[src/rtl/fft_pkg.sv]
// rtl/fft_pkg.sv - shared FFT stream types, width constants and helpers
package fft_pkg;

    localparam int FFT_INT_DEPTH = 11;
    localparam int FFT_INT_WIDTH = 20;

    typedef enum logic {
        IDLE   = 1'b0,
        ACTIVE = 1'b1
    } fsm_state_t;

    function automatic int mag_width(input int fft_width);
        return 2 * fft_width;
    endfunction

endpackage

[src/rtl/cplx_mag_sq.sv]
// rtl/cplx_mag_sq.sv - two-stage pipelined Re^2 + Im^2 unit
module cplx_mag_sq
    import fft_pkg::*;
#(
    parameter int FFT_WIDTH = 20
) (
    input  logic                                clk,
    input  logic                                rst,
    input  logic signed [FFT_WIDTH-1:0]         i_re,
    input  logic signed [FFT_WIDTH-1:0]         i_im,
    output logic [mag_width(FFT_WIDTH)-1:0]     o_mag
);

    localparam int PW = mag_width(FFT_WIDTH);

    logic signed [PW-1:0] w_re_ext;
    logic signed [PW-1:0] w_im_ext;
    logic signed [PW-1:0] r_re_sq;
    logic signed [PW-1:0] r_im_sq;
    logic [PW-1:0]        r_mag;

    assign w_re_ext = {{FFT_WIDTH{i_re[FFT_WIDTH-1]}}, i_re};
    assign w_im_ext = {{FFT_WIDTH{i_im[FFT_WIDTH-1]}}, i_im};

    // Each square is at most 2^(2W-2), so the unsigned sum never exceeds 2^(2W-1).
    always_ff @(posedge clk or posedge rst) begin
        if (rst) begin
            r_re_sq <= '0;
            r_im_sq <= '0;
            r_mag   <= '0;
        end else begin
            r_re_sq <= w_re_ext * w_re_ext;
            r_im_sq <= w_im_ext * w_im_ext;
            r_mag   <= $unsigned(r_re_sq) + $unsigned(r_im_sq);
        end
    end

    assign o_mag = r_mag;

endmodule

[src/rtl/fft_peak_detect.sv]
// rtl/fft_peak_detect.sv - per-packet strongest-bin detector; FFT_PEAK_SKIP_DC_EN excludes bin 0
module fft_peak_detect
    import fft_pkg::*;
#(
    parameter  int FFT_DEPTH = 11,
    parameter  int FFT_WIDTH = 20,
    localparam int MAG_WIDTH = mag_width(FFT_WIDTH)
) (
    input  logic                        clk,
    input  logic                        aclr,
    input  logic                        sink_sop,
    input  logic                        sink_eop,
    input  logic                        sink_valid,
    input  logic signed [FFT_WIDTH-1:0] sink_Re,
    input  logic signed [FFT_WIDTH-1:0] sink_Im,
    output logic                        peak_valid,
    output logic [FFT_DEPTH-1:0]        peak_bin,
    output logic [MAG_WIDTH-1:0]        peak_mag,
    output logic                        error
);

`ifdef FFT_PEAK_SKIP_DC_EN
    localparam bit SKIP_DC = 1'b1;
`else
    localparam bit SKIP_DC = 1'b0;
`endif
    localparam logic [FFT_DEPTH-1:0] LAST_BIN = '1;
    localparam logic [FFT_DEPTH-1:0] SEED_BIN = FFT_DEPTH'(SKIP_DC);

    fsm_state_t                  r_state;
    logic [FFT_DEPTH-1:0]        r_cnt;
    logic                        r_error;

    logic signed [FFT_WIDTH-1:0] r_s0_re;
    logic signed [FFT_WIDTH-1:0] r_s0_im;
    logic                        r_s0_vld, r_s1_vld, r_s2_vld;
    logic                        r_s0_seed, r_s1_seed, r_s2_seed;
    logic                        r_s0_last, r_s1_last, r_s2_last;
    logic [FFT_DEPTH-1:0]        r_s0_bin, r_s1_bin, r_s2_bin;

    logic [MAG_WIDTH-1:0]        w_mag;
    logic                        w_bin0;
    logic [FFT_DEPTH-1:0]        w_bin;
    logic                        w_part;

    logic [MAG_WIDTH-1:0]        r_max_mag;
    logic [FFT_DEPTH-1:0]        r_max_bin;
    logic                        w_take;
    logic [MAG_WIDTH-1:0]        w_max_mag;
    logic [FFT_DEPTH-1:0]        w_max_bin;

    logic                        r_peak_valid;
    logic [FFT_DEPTH-1:0]        r_peak_bin;
    logic [MAG_WIDTH-1:0]        r_peak_mag;

    // Any sop beat, or any beat accepted from IDLE, is bin 0 of a fresh packet.
    assign w_bin0 = (r_state == IDLE) || sink_sop;
    assign w_bin  = w_bin0 ? '0 : r_cnt;
    assign w_part = !SKIP_DC || (w_bin != '0);

    always_ff @(posedge clk or posedge aclr) begin
        if (aclr) begin
            r_state   <= IDLE;
            r_cnt     <= '0;
            r_error   <= 1'b0;
            r_s0_re   <= '0;
            r_s0_im   <= '0;
            r_s0_vld  <= 1'b0;
            r_s0_seed <= 1'b0;
            r_s0_last <= 1'b0;
            r_s0_bin  <= '0;
        end else begin
            r_error   <= 1'b0;
            r_s0_vld  <= 1'b0;
            r_s0_last <= 1'b0;
            r_s0_re   <= sink_Re;
            r_s0_im   <= sink_Im;
            r_s0_bin  <= w_bin;
            r_s0_seed <= (w_bin == SEED_BIN);
            if (sink_valid) begin
                unique case (r_state)
                    IDLE: begin
                        if (sink_sop && !sink_eop) begin
                            r_state  <= ACTIVE;
                            r_cnt    <= FFT_DEPTH'(1);
                            r_s0_vld <= w_part;
                        end else begin
                            r_error <= 1'b1;
                        end
                    end
                    ACTIVE: begin
                        if (sink_sop && sink_eop) begin
                            r_error <= 1'b1;
                            r_state <= IDLE;
                            r_cnt   <= '0;
                        end else if (sink_sop) begin
                            r_error  <= 1'b1;
                            r_cnt    <= FFT_DEPTH'(1);
                            r_s0_vld <= w_part;
                        end else if (sink_eop || (r_cnt == LAST_BIN)) begin
                            r_state <= IDLE;
                            r_cnt   <= '0;
                            if (sink_eop && (r_cnt == LAST_BIN)) begin
                                r_s0_vld  <= w_part;
                                r_s0_last <= 1'b1;
                            end else begin
                                r_error <= 1'b1;
                            end
                        end else begin
                            r_cnt    <= r_cnt + 1'b1;
                            r_s0_vld <= w_part;
                        end
                    end
                    default: r_state <= IDLE;
                endcase
            end
        end
    end

    cplx_mag_sq #(
        .FFT_WIDTH (FFT_WIDTH)
    ) u_mag (
        .clk   (clk),
        .rst   (aclr),
        .i_re  (r_s0_re),
        .i_im  (r_s0_im),
        .o_mag (w_mag)
    );

    always_ff @(posedge clk or posedge aclr) begin
        if (aclr) begin
            r_s1_vld  <= 1'b0;
            r_s1_seed <= 1'b0;
            r_s1_last <= 1'b0;
            r_s1_bin  <= '0;
            r_s2_vld  <= 1'b0;
            r_s2_seed <= 1'b0;
            r_s2_last <= 1'b0;
            r_s2_bin  <= '0;
        end else begin
            r_s1_vld  <= r_s0_vld;
            r_s1_seed <= r_s0_seed;
            r_s1_last <= r_s0_last;
            r_s1_bin  <= r_s0_bin;
            r_s2_vld  <= r_s1_vld;
            r_s2_seed <= r_s1_seed;
            r_s2_last <= r_s1_last;
            r_s2_bin  <= r_s1_bin;
        end
    end

    // Strict greater-than keeps the earliest bin on a tie.
    always_comb begin
        w_take    = r_s2_vld && (r_s2_seed || (w_mag > r_max_mag));
        w_max_mag = w_take ? w_mag    : r_max_mag;
        w_max_bin = w_take ? r_s2_bin : r_max_bin;
    end

    always_ff @(posedge clk or posedge aclr) begin
        if (aclr) begin
            r_max_mag    <= '0;
            r_max_bin    <= '0;
            r_peak_valid <= 1'b0;
            r_peak_bin   <= '0;
            r_peak_mag   <= '0;
        end else begin
            r_max_mag    <= w_max_mag;
            r_max_bin    <= w_max_bin;
            r_peak_valid <= r_s2_vld && r_s2_last;
            if (r_s2_vld && r_s2_last) begin
                r_peak_bin <= w_max_bin;
                r_peak_mag <= w_max_mag;
            end
        end
    end

    assign peak_valid = r_peak_valid;
    assign peak_bin   = r_peak_bin;
    assign peak_mag   = r_peak_mag;
    assign error      = r_error;

endmodule

[config.mk]
export PLATFORM = asap7
export DESIGN_NAME = fft_peak_detect
export DESIGN_NICKNAME = d
export VERILOG_FILES = /design/src/rtl/fft_pkg.sv /design/src/rtl/cplx_mag_sq.sv /design/src/rtl/fft_peak_detect.sv
export SDC_FILE = /design/constraint.sdc
export NUM_CORES = 2
export LEC_CHECK = 0
export ABC_CLOCK_PERIOD_IN_PS = 2250
export BUFFER_PORTS_ARGS = -buffer_cell BUFx4_ASAP7_75t_R
export CAP_MARGIN = 30
export CORE_ASPECT_RATIO = 2
export CORE_MARGIN = 2
export CORE_UTILIZATION = 50
export CORNER = WC
export CTS_CLUSTER_SIZE = 24
export DETAILED_ROUTE_END_ITERATION = 8
export PLACE_DENSITY = 0.7
export REMOVE_ABC_BUFFERS = 1
export SLEW_MARGIN = 20
export SYNTH_ARGS = -nofsm -noshare
export SYNTH_HDL_FRONTEND = slang
export SYNTH_SLANG_ARGS = --single-unit
[constraint.sdc]
# times in ps, capacitances in fF
create_clock -name clk -period 2250 [get_ports clk]
set_input_delay 337.5 -clock clk [delete_from_list [all_inputs] [get_ports clk]]
set_output_delay 337.5 -clock clk [all_outputs]
set_load 1 [all_outputs]
==> results_dict.tcl <==
set metrics [dict create \
    status "finished, final reports clean" \
    worst_slew_pin_slew_ps 238 \
    ys_warn_count 1 \
    critPathKind "flop to flop" \
    final_max_slew_viol_count 0 \
    hold_violations 0 \
    cts_setup_buffers 0 \
    grt_pass1_wl_um 18100 \
    drv_cap 0 \
    syn_area_per_cell_um2 0.126 \
    clock_skew_ps 13.1 \
    regToRegSetupSlack_ps 569 \
    avgRoutedWirePerCell_um 2.24 \
    portBuffers 97 \
    m4_usage 0.00936 \
    synth_ff_type "DFFASRHQNx1" \
    crit_required_ps 2331 \
    slowest_stage "DFFASRHQNx1" \
    cts-root-buf "BUFx16f" \
    ys_seq_elements 316 \
    layout_commonest_cell "INVx1" \
    synthSimpleGateAreaFrac 0.147 \
    syn_area_um2 564 \
    die_h_um 51.5 \
    vias 34600 \
    r2r_start "r_s0_re[6]" \
    hold_path.class "flop to flop" \
    finalNetCount 5390 \
    slew_headroom 0.255 \
    num_rows 175 \
    reg2reg_to "u_mag.r_re_sq[35]" \
    end_kind "flop" \
    grt_usage 0.0985 \
    n_fill_cell 5928 \
    crit_arrival_ps 1762 \
    cts.reportedPaths.clkPinSlew_ps 24 \
    finalCriticalPeriod_ps 1681 \
    top_usage_layer "M3" \
    cts_resized 0 \
    first_pass_iters 4 \
    diodes 0 \
    fp.dieW_um 27.8 \
    yosys.area.top_type "DFFASRHQNx1" \
    synth-async-reset-ratio 1.00 \
    cts_buffer_depth 3 \
    final_cell_mix "INVx1, FAx1, XNOR2x2" \
    yosysUniqueCellTypes 50 \
    initial_core_util 0.505 \
    cts_max_level 1 \
    remaining_drc_errors 0 \
    hp-start "r_s0_bin[6]" \
    fin_crit_sh 0.747 \
    syn_inst 4475 \
    path_common_cell "FAx1" \
    use_m2 0.162 \
    worstRegToRegCells 27 \
    start_kind "flop" \
    max_freq_ghz 0.595 \
    setup_viol 0 \
    layout-drive-gt1-share 0.322 \
    grt_pass1_vias 34900 \
    synth_comb_area_leader "adder cells" \
    coreArea_um2 1120 \
    hold_end "r_s1_bin[6]" \
    io_pins 98 \
    via_per_inst 6.72 \
    yosys.area_share.xor_xnor 0.178 \
    cts_tree "built" \
    rsz0062_at_grt "no" \
    yosys-top-cells-area "DFFASRHQNx1, FAx1, XNOR2x2" \
    cts_sinks 316 \
    hold_buffers 0 \
    area_delta_synth_final_pct 6.58 \
    place.gp.congestion 0.636 \
    dp_hpwl_um 9750 \
    clock_latency_ps 115 \
    overflow 0 \
    numCtsBuffers 19 \
    dieArea_um2 1430 \
    holdPathStages 1 \
    synth_compound_area_frac 0.0888 \
    grt_start_max_net_pins 91 \
    synthAdderAreaFrac 0.259 \
    routed_wl_um 11500 \
    ys_seq_area_frac 0.212 \
    first_iter_violations 973 \
    yosysTopAreaCellShare 0.212 \
    cpPeakStageDelay_ps 181 \
    hold_ws_ps 60.4 \
    tns_ps 0 \
    postRouteAntennaNets 0 \
    cp_max_fo 13 \
    grt_use_m3 0.262 \
]
==> worst max path at each step <==
stage / startpoint / to / cells after the start
3_5_place_dp: r_s0_re[6] / u_mag.r_re_sq[35] / 27
6_report: r_s0_re[6] / u_mag.r_re_sq[35] / 27
3_3_place_gp: r_s0_re[6] / u_mag.r_re_sq[35] / 27
5_1_grt: r_s0_re[6] / u_mag.r_re_sq[35] / 27
4_1_cts: r_s0_re[6] / u_mag.r_re_sq[35] / 27
2_1_floorplan: aclr / error / 1
==> metrics by stage <==
| step | worst slack, ps | util | instance area (µm²) | cells |
|---|---|---|---|---|
| 5_1_grt | 496 | 0.538 | 601 | 5154 |
| 6_report | 569 | 0.538 | 601 | 5154 |
| 4_1_cts | 569 | 0.536 | 599 | 5145 |
| 3_5_place_dp | 574 | 0.527 | 589 | 5114 |
| 3_3_place_gp | 580 | 0.527 | 589 | 5112 |
| 2_1_floorplan | 370 | - | 564 | 4611 |
==> flip-flops by register name, summed over array words and instances, names as in the netlist, 20 cells and up <==
register and cells:
u_mag.r_re_sq 39, r_max_mag 40, r_s0_im 20, peak_mag 40, u_mag.o_mag 40, r_s0_re 20
u_mag.r_im_sq 39
==> worst max-delay path, delay by kind of cell (launching register included) <==
| family | cells | cell delay [ps] |
|---|---|---|
| flip-flops | 1 | 181 |
| XOR/XNOR | 3 | 168 |
| adder cells (fa/ha/maj) | 8 | 591 |
| AND/OR/NAND/NOR | 2 | 128 |
| AO/OA/AOI/OAI | 9 | 343 |
| buffers and inverters | 5 | 230 |
==> logic make-up (layout without fill, tap and decap cells) <==
group	count (synthesis)	in the layout
compound gates	448	448
xor+xnor	627	627
fa+ha+maj	809	809
buf+inv	1337	1351
flops	316	316
other cells	2	317
simple gates	936	936
==> cell type report <==
cell class                      instances  area, µm²  area share
Multi-Input combinational cell       2820        380       0.632
Clock buffer                           25       9.07      0.0151
Timing Repair Buffer                  162       16.5      0.0274
Clock inverter                          6       1.27     0.00211
Inverter                             1158       50.7      0.0843
Tie cell                              317       13.9      0.0231
Tap cell                              350       10.2      0.0170
Sequential cell                       316        120       0.199
==> synth_stat cells, types with 2 or more instances <==
library cell,count
INVx1,1158
FAx1,551
XNOR2x2,415
NOR2x1,397
DFFASRHQNx1,316
MAJx2,258
XOR2x2,201
BUFx2,163
NAND2x1,151
AND2x2,147
OR2x2,133
OA21x2,113
AO21x1,111
OA211x2,46
OAI21x1,40
OR3x1,40
AND3x1,31
AOI21x1,31
AO32x1,22
AO22x1,19
OR4x1,13
AO21x2,12
AO221x1,11
AOI22x1,11
AND4x1,10
XNOR2x1,10
OA22x2,9
BUFx3,8
AOI221x1,5
OR5x1,5
BUFx4f,4
NAND3x1,4
AO211x2,3
BUFx6f,3
OA222x2,3
OA33x2,3
AOI211x1,2
NOR3x1,2
OA31x2,2
OAI22x1,2
==> layer usage <==
| layer | vias to the layer above | routed length (µm) |
|---|---|---|
| M6 | 6 | 1 |
| M1 | 12400 | - |
| M4 | 191 | 633 |
| M5 | 6 | 524 |
| M7 | - | 40 |
| M3 | 1425 | 7370 |
| M2 | 20700 | 2980 |
Power is not shown: default switching activity piles up to over one toggle a cycle in this logic, so the estimate is an artifact.
